## config.mk

```make
export PLATFORM = ihp-sg13g2
export DESIGN_NAME = fifo_buffer_flags
export DESIGN_NICKNAME = d
export VERILOG_FILES = /design/src/rtl/fifo_buffer_flags_pkg.sv /design/src/rtl/fifo_mem_dp.sv /design/src/rtl/fifo_buffer_flags.sv
export SDC_FILE = /design/constraint.sdc
export NUM_CORES = 1
export LEC_CHECK = 0
export BUFFER_PORTS_ARGS = -buffer_cell sg13g2_buf_2
export CORE_ASPECT_RATIO = 0.9
export CORE_MARGIN = 20
export CORE_UTILIZATION = 45
export DETAILED_ROUTE_END_ITERATION = 6
export GPL_TIMING_DRIVEN = 0
export PLACE_DENSITY_LB_ADDON = 0.25
export SLEW_MARGIN = 20
export SYNTH_ARGS = -nofsm -noshare
export SYNTH_HDL_FRONTEND = slang
export SYNTH_SLANG_ARGS = --single-unit
```

## constraint.sdc

```tcl
create_clock -name clk -period 2.6 [get_ports clk]
set_clock_uncertainty 0.2 [all_clocks]
set_input_delay 0.52 -clock clk [delete_from_list [all_inputs] [get_ports clk]]
set_output_delay 0.52 -clock clk [all_outputs]
set_load 0.05 [all_outputs]
```

## src/rtl/fifo_buffer_flags_pkg.sv

```systemverilog
`default_nettype none
// ============================================================================
// Module      : fifo_buffer_flags_pkg
// Description : Shared sizing helpers and threshold range checks for the
//               flagged synchronous FIFO family.
//               Pointer and COUNT width is DEPTH_BITS+1; the extra bit is the
//               wrap bit, so the difference of two pointers covers 0..DEPTH.
// Revision    : 1.0 - initial release
// ============================================================================
package fifo_buffer_flags_pkg;

    // Width of a read/write pointer, including the wrap bit.
    function automatic int ptr_width(input int depth_bits);
        return depth_bits + 1;
    endfunction

    // Legal ranges: almost-full in 1..DEPTH, almost-empty in 0..DEPTH-1.
    function automatic bit thresh_ok(input int afull, input int aempty,
                                     input int depth_bits);
        int depth;
        depth = 1 << depth_bits;
        return (afull >= 1) && (afull <= depth) &&
               (aempty >= 0) && (aempty <= depth - 1);
    endfunction

endpackage : fifo_buffer_flags_pkg
`default_nettype wire

```

## src/rtl/fifo_mem_dp.sv

```systemverilog
`default_nettype none
// ============================================================================
// Module      : fifo_mem_dp
// Description : DEPTH x DATA_WIDTH storage array with one write port and one
//               read port. The read port is registered (read-before-write,
//               output reset to 0 and held when not reading) unless
//               FIFO_FWFT_EN is defined, in which case it is asynchronous.
// Ports       : clk, rst_n            clock / async active-low reset
//               i_wr_en/addr/data     write port
//               i_rd_en/addr          read port request
//               o_rd_data             read data
// Macro       : FIFO_FWFT_EN          selects the asynchronous read port
// Revision    : 1.0 - initial release
// ============================================================================
module fifo_mem_dp #(
    parameter int DATA_WIDTH = 8,
    parameter int ADDR_WIDTH = 4
) (
    input  logic                  clk,
    input  logic                  rst_n,
    input  logic                  i_wr_en,
    input  logic [ADDR_WIDTH-1:0] i_wr_addr,
    input  logic [DATA_WIDTH-1:0] i_wr_data,
    input  logic                  i_rd_en,
    input  logic [ADDR_WIDTH-1:0] i_rd_addr,
    output logic [DATA_WIDTH-1:0] o_rd_data
);

    localparam int c_DEPTH = 1 << ADDR_WIDTH;

    // Storage is deliberately not reset.
    logic [DATA_WIDTH-1:0] r_mem [c_DEPTH];

    always_ff @(posedge clk) begin
        if (i_wr_en) begin
            r_mem[i_wr_addr] <= i_wr_data;
        end
    end

`ifdef FIFO_FWFT_EN
    assign o_rd_data = r_mem[i_rd_addr];
`else
    logic [DATA_WIDTH-1:0] r_rd_q;

    // Same-address write in the same cycle is not forwarded: the reader
    // gets the old word, which is what a simultaneous pop on a full FIFO needs.
    always_ff @(posedge clk or negedge rst_n) begin
        if (!rst_n) begin
            r_rd_q <= '0;
        end else if (i_rd_en) begin
            r_rd_q <= r_mem[i_rd_addr];
        end
    end

    assign o_rd_data = r_rd_q;
`endif

endmodule : fifo_mem_dp
`default_nettype wire

```

## src/rtl/fifo_buffer_flags.sv

```systemverilog
`default_nettype none
// ============================================================================
// Module      : fifo_buffer_flags
// Description : Parametrised single-clock FIFO with occupancy count,
//               programmable almost-full/almost-empty flags, sticky
//               overflow/underflow flags and read-valid qualification.
// Ports       : clk, rst_n                      clock / async active-low reset
//               i_wr_en, i_wr_data              push
//               i_rd_en                         pop
//               i_clr_err                       clear sticky error flags
//               o_rd_data, o_rd_valid           read data and qualifier
//               o_full, o_empty                 COUNT==DEPTH / COUNT==0
//               o_almost_full, o_almost_empty   threshold flags
//               o_count                         occupancy 0..DEPTH
//               o_overflow, o_underflow         sticky error flags
// Macro       : FIFO_FWFT_EN  first-word-fall-through read mode when defined;
//               registered read with empty bypass when undefined.
// Revision    : 1.0 - initial release
// ============================================================================
module fifo_buffer_flags
    import fifo_buffer_flags_pkg::*;
#(
    parameter int DATA_WIDTH    = 8,
    parameter int DEPTH_BITS    = 4,
    parameter int AFULL_THRESH  = 12,
    parameter int AEMPTY_THRESH = 2
) (
    input  logic                  clk,
    input  logic                  rst_n,
    input  logic                  i_wr_en,
    input  logic [DATA_WIDTH-1:0] i_wr_data,
    input  logic                  i_rd_en,
    input  logic                  i_clr_err,
    output logic [DATA_WIDTH-1:0] o_rd_data,
    output logic                  o_rd_valid,
    output logic                  o_full,
    output logic                  o_empty,
    output logic                  o_almost_full,
    output logic                  o_almost_empty,
    output logic [DEPTH_BITS:0]   o_count,
    output logic                  o_overflow,
    output logic                  o_underflow
);

    localparam int                 c_PTR_W     = ptr_width(DEPTH_BITS);
    localparam int                 c_DEPTH     = 1 << DEPTH_BITS;
    localparam logic [c_PTR_W-1:0] c_DEPTH_CNT = c_PTR_W'(c_DEPTH);
    localparam logic [c_PTR_W-1:0] c_AFULL     = c_PTR_W'(AFULL_THRESH);
    localparam logic [c_PTR_W-1:0] c_AEMPTY    = c_PTR_W'(AEMPTY_THRESH);

    generate
        if (!thresh_ok(AFULL_THRESH, AEMPTY_THRESH, DEPTH_BITS)) begin : g_thresh_check
            $error("fifo_buffer_flags: AFULL_THRESH/AEMPTY_THRESH out of range");
        end
    endgenerate

    logic [c_PTR_W-1:0]    r_wr_ptr;
    logic [c_PTR_W-1:0]    r_rd_ptr;
    logic                  r_overflow;
    logic                  r_underflow;
    logic [c_PTR_W-1:0]    w_count;
    logic                  w_full;
    logic                  w_empty;
    logic                  w_bypass;
    logic                  w_wr_acc;
    logic                  w_rd_acc;
    logic                  w_ovf_set;
    logic                  w_udf_set;
    logic [DATA_WIDTH-1:0] w_mem_rd;

    // Modular subtraction of wrap-bit pointers gives 0..DEPTH directly.
    assign w_count = r_wr_ptr - r_rd_ptr;
    assign w_full  = (w_count == c_DEPTH_CNT);
    assign w_empty = (w_count == '0);

`ifdef FIFO_FWFT_EN
    // Nothing is visible yet on an empty FIFO, so a pop there is ignored
    // while the write still lands.
    assign w_bypass = 1'b0;
`else
    // Push and pop on an empty FIFO hand the word straight to the reader.
    assign w_bypass = i_wr_en & i_rd_en & w_empty;
`endif

    // A full FIFO still accepts a write when a pop frees a slot the same cycle.
    assign w_wr_acc  = i_wr_en & (~w_full | i_rd_en) & ~w_bypass;
    assign w_rd_acc  = i_rd_en & ~w_empty;
    assign w_ovf_set = i_wr_en & w_full & ~i_rd_en;
    assign w_udf_set = i_rd_en & w_empty & ~i_wr_en;

    fifo_mem_dp #(
        .DATA_WIDTH (DATA_WIDTH),
        .ADDR_WIDTH (DEPTH_BITS)
    ) u_mem (
        .clk       (clk),
        .rst_n     (rst_n),
        .i_wr_en   (w_wr_acc),
        .i_wr_addr (r_wr_ptr[DEPTH_BITS-1:0]),
        .i_wr_data (i_wr_data),
        .i_rd_en   (w_rd_acc),
        .i_rd_addr (r_rd_ptr[DEPTH_BITS-1:0]),
        .o_rd_data (w_mem_rd)
    );

    always_ff @(posedge clk or negedge rst_n) begin
        if (!rst_n) begin
            r_wr_ptr <= '0;
            r_rd_ptr <= '0;
        end else begin
            if (w_wr_acc) begin
                r_wr_ptr <= r_wr_ptr + 1'b1;
            end
            if (w_rd_acc) begin
                r_rd_ptr <= r_rd_ptr + 1'b1;
            end
        end
    end

    // A fresh error in the clearing cycle keeps the flag set.
    always_ff @(posedge clk or negedge rst_n) begin
        if (!rst_n) begin
            r_overflow  <= 1'b0;
            r_underflow <= 1'b0;
        end else begin
            r_overflow  <= w_ovf_set | (r_overflow  & ~i_clr_err);
            r_underflow <= w_udf_set | (r_underflow & ~i_clr_err);
        end
    end

`ifdef FIFO_FWFT_EN
    assign o_rd_valid = ~w_empty;
    assign o_rd_data  = w_empty ? '0 : w_mem_rd;
`else
    logic                  r_rd_valid;
    logic                  r_byp_sel;
    logic [DATA_WIDTH-1:0] r_byp_data;

    // r_byp_sel picks the bypassed word until the next real pop reloads the
    // memory read register.
    always_ff @(posedge clk or negedge rst_n) begin
        if (!rst_n) begin
            r_rd_valid <= 1'b0;
            r_byp_sel  <= 1'b0;
            r_byp_data <= '0;
        end else begin
            r_rd_valid <= w_rd_acc | w_bypass;
            if (w_bypass) begin
                r_byp_sel  <= 1'b1;
                r_byp_data <= i_wr_data;
            end else if (w_rd_acc) begin
                r_byp_sel  <= 1'b0;
            end
        end
    end

    assign o_rd_valid = r_rd_valid;
    assign o_rd_data  = r_byp_sel ? r_byp_data : w_mem_rd;
`endif

    assign o_full         = w_full;
    assign o_empty        = w_empty;
    assign o_almost_full  = (w_count >= c_AFULL);
    assign o_almost_empty = (w_count <= c_AEMPTY);
    assign o_count        = w_count;
    assign o_overflow     = r_overflow;
    assign o_underflow    = r_underflow;

endmodule : fifo_buffer_flags
`default_nettype wire

```

**Yosys cells after proc, flatten, opt, wreduce, memory -nomap -nowiden**

Memories as Yosys holds them, arrays and structs flattened. A register that Yosys moved wholly into a read port is not among the register bits.
Index checks and enable logic that the tools add are counted.

- Register bits: 22
- Memory bits (writable): 128
- Output and inout port bits: 20
- Logic and storage cells: 43
- Memories kept: 1

- Add/sub/neg operators: 3
- $lt $le $gt $ge: 2
- Equal/unequal tests: 1
- Multiplexer cells: 5
- Bitwise operators: 21
- Reductions and logical operators: 3

Memories:

| memory | words | width | rd ports | clocked after Yosys merged registers in | write ports | RTL line | text |
|---|---|---|---|---|---|---|---|
| u_mem.r_mem | 16 | 8 | 1 | 1 | 1 | fifo_mem_dp.sv:32 | `logic [DATA_WIDTH-1:0] r_mem [c_DEPTH];` |

Operators with widths:

| cell | number |
|---|---|
| bitwise AND 1 bit | 11 |
| adder 5 x 1 -> 5 bit (second input constant) | 2 |
| 2-to-1 mux 8 bit | 1 |
| inverter 1 bit | 6 |
| equality test 5 bit (second input constant) | 1 |
| >= comparator 5 x 4 -> 1 bit (second input constant) | 1 |
| less-or-equal comparator 5 x 2 -> 1 bit (second input constant) | 1 |
| zero test 5 bit | 1 |
| subtractor 5 bit | 1 |
| 2-to-1 mux 1 bit | 4 |
| bitwise OR 1 bit | 4 |
| nonzero test 2 bit | 1 |
| zero test 1 bit | 1 |

**Depth between registers and ports, before layout**

Gate-level depths: netlist of the first run.

- Depth in word-level cells: 8
- Mapped depth: 11
- Mapped depth without buffers: 8

**By module**

A second synthesis of the first run with hierarchy kept.

- Cells, all modules: 568
- Area, all modules: 14090.4 sq um

By module, submodules not included:

| module | times used | cells an instance | area an instance (sq um) | seq. area each (sq um) |
|---|---|---|---|---|
| fifo_mem_dp | 1 | 443 | 11786.2 | 6662.5 |
| fifo_buffer_flags | 1 | 125 | 2304.3 | 1077.8 |

**Worst setup path after synthesis of the first run**

OpenSTA, ideal clock, no wires.

- Path type: reg-to-output
- Start point: reg r_wr_ptr[0]
- End point: out o_empty
- Arrival: 1.556 ns
- Required time: 1.880 ns
- Slack: 0.324 ns
- Cell stages (with the launch flop): 10
- Cell sequence: dfrbpq_1 > buf_16 > nand2b_2 > o21ai_1 > nand3_1 > buf_4 > nand2_2 > xnor2_1 > inv_4 > nor2_1

- Word-level cells in the longest chain between the ends: 2

Ends and longest elaborated chain:

| item | RTL line | text |
|---|---|---|
| start, declared | fifo_buffer_flags.sv:57 | `logic [c_PTR_W-1:0] r_wr_ptr;` |
| start signal, assigned | fifo_buffer_flags.sv:111 | `r_wr_ptr <= r_wr_ptr + 1'b1;` |
| subtractor 5 bit | fifo_buffer_flags.sv:72 | `assign w_count = r_wr_ptr - r_rd_ptr;` |
| net o_count[4] | fifo_buffer_flags.sv:40 | `output logic [DEPTH_BITS:0] o_count,` |
| zero test 5 bit | fifo_buffer_flags.sv:74 | `assign w_empty = (w_count == '0);` |
| end, declared | fifo_buffer_flags.sv:37 | `output logic o_empty,` |

The timed path passes the listed nets, and every way through them passes these cells.

**Worst setup path after layout of the first run**

- Start point: reg r_rd_ptr[1]
- End point: out o_empty

- Word-level cells in the longest chain between the ends: 2

Ends and longest elaborated chain:

| item | RTL line | text |
|---|---|---|
| start, declared | fifo_buffer_flags.sv:58 | `logic [c_PTR_W-1:0] r_rd_ptr;` |
| start signal, assigned | fifo_buffer_flags.sv:114 | `r_rd_ptr <= r_rd_ptr + 1'b1;` |
| subtractor 5 bit | fifo_buffer_flags.sv:72 |  |
| zero test 5 bit | fifo_buffer_flags.sv:74 |  |

Every way passes these cells.

==> results of run 1 <==
==> stage by stage <==
stage	hold slack [ns]	instance area, sq um	util, %
CTS	0.07496	16920	56.32
finish	0.09671	16990	56.56
global placement	0.07901	15030	50.03
detailed placement	0.08946	15280	50.87
global route	0.02876	16990	56.56
floorplan	0.08554	14820	-
==> Yosys cell counts, drive strengths merged <==
cell type / instances / area (sq um)
dfrbpq: 158 / 7740
mux2: 152 / 2758
buf: 58 / 522.5
mux4: 40 / 1524
nand2: 19 / 141.5
a21oi: 14 / 127.0
nand3: 14 / 127.0
xnor2: 14 / 203.2
nand4: 11 / 119.8
nor2: 10 / 72.58
o21ai: 10 / 90.72
and3: 8 / 101.6
inv: 8 / 48.99
and2: 5 / 45.36
xor2: 5 / 72.58
a21o: 4 / 50.80
nand2b: 4 / 41.73
nor2b: 3 / 27.22
nor3: 2 / 18.14
or2: 2 / 18.14
a22oi: 1 / 10.85
and4: 1 / 14.52
nand3b: 1 / 12.70
tiehi: 1 / 7.258
==> area by class of cell <==
cell class	count	area, sq um	share of cell area [%]
clock inverter	2	10.89	0.06408
buffer	57	477.2	2.809
tie	128	929.0	5.468
multi-input combinational	320	5594	32.93
clock buffer	49	1504	8.854
sequential	158	7742	45.57
timing repair buffer	73	682.2	4.016
inverter	8	48.99	0.2884
==> metal layers <==
metal,wire length (um),vias to the layer above,GRT usage [%]
Metal5,0,-,0
Metal4,387,0,0
Metal3,12580,71,13.06
Metal2,12400,2270,16.99
Metal1,-,2517,-
==> power by group through the flow <==
stage / Combinational, uW / Clock (uW) / Sequential, uW
CTS: 4030 / 2640 / 5280
global route: 4410 / 2760 / 5360
floorplan: 2960 / 0 / 5160
detailed placement: 3860 / 0 / 5300
finish: 4130 / 2620 / 5280
global placement: 3740 / 0 / 5240
==> cell usage in the layout, fill, tap and decap left out, drive strengths merged <==
master	n
or2	2
a21o	4
a22oi	1
nand3b	1
xnor2	14
mux4	40
nand2	19
and4	1
inv	10
mux2	152
o21ai	10
nor2b	3
nor3	2
nand4	11
a21oi	14
nand2b	4
nand3	14
buf	179
and2	5
dfrbpq	158
and3	8
tiehi	128
xor2	5
nor2	10
==> worst max path at each step <==
stage,slack [ns],cells after the start,from,to
6_report,0.14,8,r_rd_ptr[1],o_empty
3_5_place_dp,-0.05,13,r_wr_ptr[0],u_mem.o_rd_data[2]
3_3_place_gp,0.27,10,r_wr_ptr[0],o_almost_empty
4_1_cts,0.01,12,r_wr_ptr[0],o_almost_empty
5_1_grt,0.01,11,r_wr_ptr[0],o_almost_empty
2_1_floorplan,0.32,9,r_wr_ptr[0],o_empty
==> critical path, stage by stage, from the launching register on <==
cell      delay, ns
dfrbpq_1       0.19
buf_2          0.13
buf_2          0.22
xnor2_1        0.19
and3_1         0.23
o21ai_1        0.07
buf_2          0.12
nor2_1         0.07
buf_4          0.14
==> kinds of logic (layout without fill, tap and decap cells) <==
kind of cell    count (synthesis)  in the layout  synth area share (%)
flops                         158            158                 55.70
buf+inv                        66            189                 4.113
xor+xnor                       19             19                 1.985
other cells                     1            128               0.05223
mux                           192            192                 30.81
simple gates                   80             80                 5.327
compound gates                 29             29                 2.010
==> sequential cells by signal, summed over array words and instances, names as in the netlist <==
signal and flops:
o_overflow 1, o_rd_valid 1, r_wr_ptr 5, u_mem.r_mem 128, r_rd_ptr 5, o_underflow 1
u_mem.o_rd_data 8, r_byp_data 8, r_byp_sel 1
==> repair_timing <==
action,CTS,global route
gates resized for setup,10,12
cloned,0,0
setup buffers,9,6
setup endpoints to repair,13,33
pin swaps,3,2
==> metrics.md, run 1 <==
| Metric | Value |
|---|---|
| Worst R2R Start | `r_rd_ptr[0]` |
| Setup crit end kind | `primary output` |
| GP Congestion | `0.4816` |
| Peak VDD IR | `7.845 mV` |
| H-tree depth | `5` |
| Combinational Power Share | `34.3%` |
| Seq/Total Area, Yosys | `55.70%` |
| # diodes | `0` |
| R2R cell count | `7` |
| Leak Pwr | `0.9456 uW` |
| Dpl cells | `730` |
| Hold endpoint | `o_overflow` |
| Clock-pin slew on the worst setup and hold paths | `~0.030 ns` |
| Slew Limit Fails | `0` |
| P_int | `8851 uW` |
| Post-CTS Hold Buffers | `0` |
| Vias in the first global route | `5323` |
| Clock share of power | `21.8%` |
| FP Rows | `43` |
| TAP cells | `0` |
| Total Power | `12030 uW` |
| FILL cells | `1499` |
| Initial antenna violation count | `0` |
| Min-delay src | `i_clr_err` |
| Pins over their fanout limit | `1` |
| DRT Wirelength | `25370 um` |
| Reg2reg setup slack | `0.15 ns` |
| GRT Total Usage | `7.408%` |
| Largest net degree at the start of global routing | `17` |
| # DRC | `0` |
| Die height | `206.7 um` |
| # IOs | `33` |
| Layout cell share with drive strength beyond 1 | `13.08%` |
| TritonRoute pass-1 iters | `4` |
| Max Freq | `406.1 MHz` |
| Final Setup Violations | `0` |
| Post-DP HPWL | `18800 um` |
| Netlist cell types | `31` |
| Minimum clock period | `2.463 ns` |
| Synth Area per Inst | `25.50 sq um` |
| Clk buf depth | `3` |
| Violated checks | `fanout limit` |
| Worst r2r dst | `u_mem.o_rd_data[6]` |
| Clk root buf | `buf_8` |
| Num CTS Buffers | `49` |
| Placement Setup Slack | `-0.04774 ns` |
| RSZ-0062 raised after global routing | `no` |
| Nets@finish | `808` |
| Via density per instance | `a little over 6` |
| Max cap viols | `0` |
| Drt wl/cell | `about 32 um` |
| First-pass GRT wire length | `38740 um` |
| Arr. time, crit path | `1.74 ns` |
| Antenna viol nets, final | `0` |
| Switching portion of total power | `26.44%` |
| Die width | `225.2 um` |
| Clock Sink Count | `158` |
| Critical path peak fanout | `8` |
| Post-Synthesis Cells | `545` |
| Count of final hold-check violations | `0` |
| Status | `finished, violations left` |
| Setup TNS | `0 ns` |
| Yosys reg bits | `between 150 and 200` |
| Sw Pwr | `3181 uW` |
| Syn. warnings | `1` |
| Initial core utilization | `46.26%` |
| Hold Crit Depth | `2` |
| Worst hold path class | `input port to flop` |
| Relative slew margins | `roughly four fifths` |
| Synthesized area | `about 0.014 sq mm` |
| Pwr Density | `708.3 mW/mm^2` |
| CTS tree | `done` |
| Tcrit/Tclk final | `a little over nine tenths` |
| Area growth syn-to-layout | `22.25%` |
| Routed via count | `4858` |
| Worst path required time | `between 1.5 and 2 ns` |
| DRT iter0 DRCs | `189` |
| I/O Buffers | `23` |
| Worst-margin pin slew | `0.4634 ns` |
| Startpoint types | `flop` |
| Die ar. | `0.04656 sq mm` |
| Reg power frac | `43.9%` |
| Setup CP Type | `flop to primary output` |
| Skew-Pair Late Insertion Delay | `0.38 ns` |
| Fin cells | `795` |
| Core footprint | `0.03004 sq mm` |
| Final worst slack | `0.1373 ns` |
| Grt total ovfl | `0` |
(Power assumes the default switching activity.)
==> run 2: changes to the inputs <==
==> constraint.sdc (replaced) <==
create_clock -name clk -period 2.6 [get_ports clk]
set_clock_uncertainty 0.2 [all_clocks]
set_input_delay 0.13 -clock clk [delete_from_list [all_inputs] [get_ports clk]]
set_output_delay 0.13 -clock clk [all_outputs]
set_load 0.05 [all_outputs]
==> run 2 against run 1 <==
Effect of this change:
- the flow still finishes with violations (fanout limit)
- total power down 1.2%
- sequential share of layout area shrank 0.24 points
- register-to-register slack got worse by 0.02 ns
- combinational power is 4% lower
- die area stayed put
- via count increased by 0.49%
- first-iteration DRC count rose by 6.3%
- critical endpoint is now u_mem.o_rd_data[6]
- largest cell class unchanged
==> metrics.md, run 2 (synthesis gave the netlist of run 1 again) <==
| Metric | Value |
|---|---|
| DRT iter0 DRCs | `201 (was 189)` |
| Reg power frac | `44.4% (was 43.9%)` |
| Combinational Power Share | `33.5% (was 34.3%)` |
| Antenna viol nets, final | `0 (unchanged)` |
| FP Rows | `43 (unchanged)` |
| WL Metal4 | `350 um (was 387 um)` |
| Worst setup path startpoint | `r_rd_ptr[0] (was r_rd_ptr[1])` |
| Clock-pin slew on the worst setup and hold paths | `0.03 ns (about the same)` |
| I/O Buffers | `23 (unchanged)` |
| Sw Pwr | `3141 uW (was 3181 uW)` |
| Clk buf depth | `3 (unchanged)` |
| Commonest cells after routing, fill and taps aside | `dfrbpq_1, mux2_1, tiehi, buf_1, buf_2 (was dfrbpq_1, mux2_1, tiehi, buf_1, mux4_1)` |
| Area growth syn-to-layout | `22.86% (was 22.25%)` |
| First-pass GRT wire length | `38780 um (was 38740 um)` |
| Minimum clock period | `2.475 ns (was 2.463 ns)` |
| Layout cell share with drive strength beyond 1 | `12.22% (was 13.08%)` |
| Max cap viols | `0 (unchanged)` |
| Die ar. | `0.04656 sq mm (unchanged)` |
| Clk root buf | `buf_8 (unchanged)` |
| # DRC | `0 (unchanged)` |
| Fin cells | `802 (was 795)` |
| Worst hold path class | `flop to flop (was input port to flop)` |
| TritonRoute pass-1 iters | `4 (unchanged)` |
| Initial core utilization | `46.26% (unchanged)` |
| Critical path peak fanout | `8 (unchanged)` |
| Die width | `225.2 um (unchanged)` |
| Most common cell after layout, fill and taps aside | `dfrbpq_1 (unchanged)` |
| GP Congestion | `0.4816 (unchanged)` |
| Max Freq | `404.1 MHz (was 406.1 MHz)` |
| Clock share of power | `22.1% (was 21.8%)` |
| Initial antenna violation count | `0 (unchanged)` |
| TAP cells | `0 (unchanged)` |
| # IOs | `33 (unchanged)` |
| Post-DP HPWL | `18800 um (unchanged)` |
| DRT Metal2 WL | `12480 um (was 12400 um)` |
| Tcrit/Tclk final | `95.18% (was 94.72%)` |
| Startpoint types | `flop (unchanged)` |
| Slew Limit Fails | `0 (unchanged)` |
| Final Setup Violations | `0 (unchanged)` |
| Switching portion of total power | `26.44% (about the same)` |
| Via density per instance | `6.087 (was 6.111)` |
| CTS tree | `done (unchanged)` |
| Violated checks | `fanout limit (unchanged)` |
| Worst path required time | `2.66 ns (was 1.88 ns)` |
| Peak VDD IR | `10.02 mV (was 7.845 mV)` |
| Vias in the first global route | `5348 (was 5323)` |
| Leak Pwr | `0.9414 uW (was 0.9456 uW)` |
| Nets@finish | `815 (was 808)` |
| Largest register by flop count | `u_mem.r_mem (unchanged)` |
| Worst-margin pin slew | `0.4627 ns (was 0.4634 ns)` |
| Drt wl/cell | `31.63 um (was 31.91 um)` |
| Dpl cells | `730 (unchanged)` |
| Count of final hold-check violations | `0 (unchanged)` |
| Num CTS Buffers | `49 (unchanged)` |
| Top layer in use | `Metal5 (was Metal4)` |
| P_int | `8740 uW (was 8851 uW)` |
| Pins over their fanout limit | `1 (unchanged)` |
| Relative slew margins | `81.55% (was 81.52%)` |
| DRT Wirelength | `25370 um (about the same)` |
| Routed via count | `4882 (was 4858)` |
| H-tree depth | `5 (unchanged)` |
| Pwr Density | `696.0 mW/mm^2 (was 708.3 mW/mm^2)` |
| Clock Sink Count | `158 (unchanged)` |
| Status | `finished, violations left (unchanged)` |
| Worst R2R Start | `r_rd_ptr[0] (unchanged)` |
| Largest net degree at the start of global routing | `17 (unchanged)` |
| RSZ-0062 raised after global routing | `no (unchanged)` |
| Die height | `206.7 um (unchanged)` |
| Metal3 WL | `12530 um (was 12580 um)` |
| GRT Total Usage | `7.415% (was 7.408%)` |
| Final hold slack | `0.1100 ns (was 0.09671 ns)` |
| FILL cells | `1492 (was 1499)` |
| Grt total ovfl | `0 (unchanged)` |
| Setup CP Type | `flop to flop (was flop to primary output)` |
| Arr. time, crit path | `2.54 ns (was 1.74 ns)` |
| Min-delay src | `o_underflow (was i_clr_err)` |
| # diodes | `0 (unchanged)` |
| Max reg flops | `128 (unchanged)` |
| Skew-Pair Late Insertion Delay | `0.38 ns (about the same)` |
| Core footprint | `0.03004 sq mm (unchanged)` |
| Setup crit end kind | `flop (was primary output)` |
run 2: layout make-up:
class                           instances  area, sq um  share of cell area [%]
Clock inverter                          2        10.89                 0.06376
Sequential cell                       158         7740                   45.33
Multi-Input combinational cell        320         5577                   32.67
Clock buffer                           49         1504                   8.810
Buffer                                 58        522.5                   3.061
Timing Repair Buffer                   79        740.3                   4.336
Tie cell                              128        929.0                   5.441
Inverter                                8        48.99                  0.2869
run 2: what timing repair did:
action | CTS | global route
gates resized for setup | 0 | 2
gates cloned | 0 | 0
setup buffers | 4 | 4
hold buffers | 13 | 0
endpoints found under the hold margin | 74 | 0
pin swaps | 1 | 1
setup endpoints to repair | 9 | 48
run 2: worst paths after layout:
kind	to	slack (ns)	cells after the start
min in group asynchronous	u_mem.o_rd_data[6]	0.21	3
max in group asynchronous	r_byp_data[3]	1.21	6
min reg2reg	o_underflow	0.11	2
max	u_mem.o_rd_data[6]	0.13	7
min	o_underflow	0.11	2
max reg2reg	u_mem.o_rd_data[6]	0.13	7
run 2: power groups by stage:
stage / logic (uW) / clock network, uW / registers, uW
after floorplan: 2960 / 0 / 5160
after global routing: 4240 / 2760 / 5360
after CTS: 3960 / 2640 / 5280
after global placement: 3740 / 0 / 5240
after detailed placement: 3860 / 0 / 5300
final: 3980 / 2630 / 5280
run 2: metal layers:
layer	GRT usage, %	vias to the layer above
Metal2	16.99	2287
Metal3	13.09	64
Metal5	0	-
Metal1	-	2529
Metal4	0	2
run 2: per-stage QoR:
step	cell area (sq um)	TNS, ns	utilization [%]	power [uW]	setup WS (ns)
after floorplan	14820	0	-	8128	0.6576
after global placement	15030	0	50.03	8981	0.3330
after detailed placement	15280	-0.2963	50.87	9167	-0.04774
after CTS	17040	0	56.73	11880	0.03373
after global routing	17070	0	56.84	12360	0.01457
final	17070	0	56.84	11880	0.1254
run 2: worst max-delay path: stages, from the launching register on:
cell	delay, ns
dfrbpq_1	0.21
buf_1	0.18
buf_1	0.42
buf_1	0.24
buf_1	0.38
mux4_1	0.38
mux4_1	0.23
mux2_1	0.12
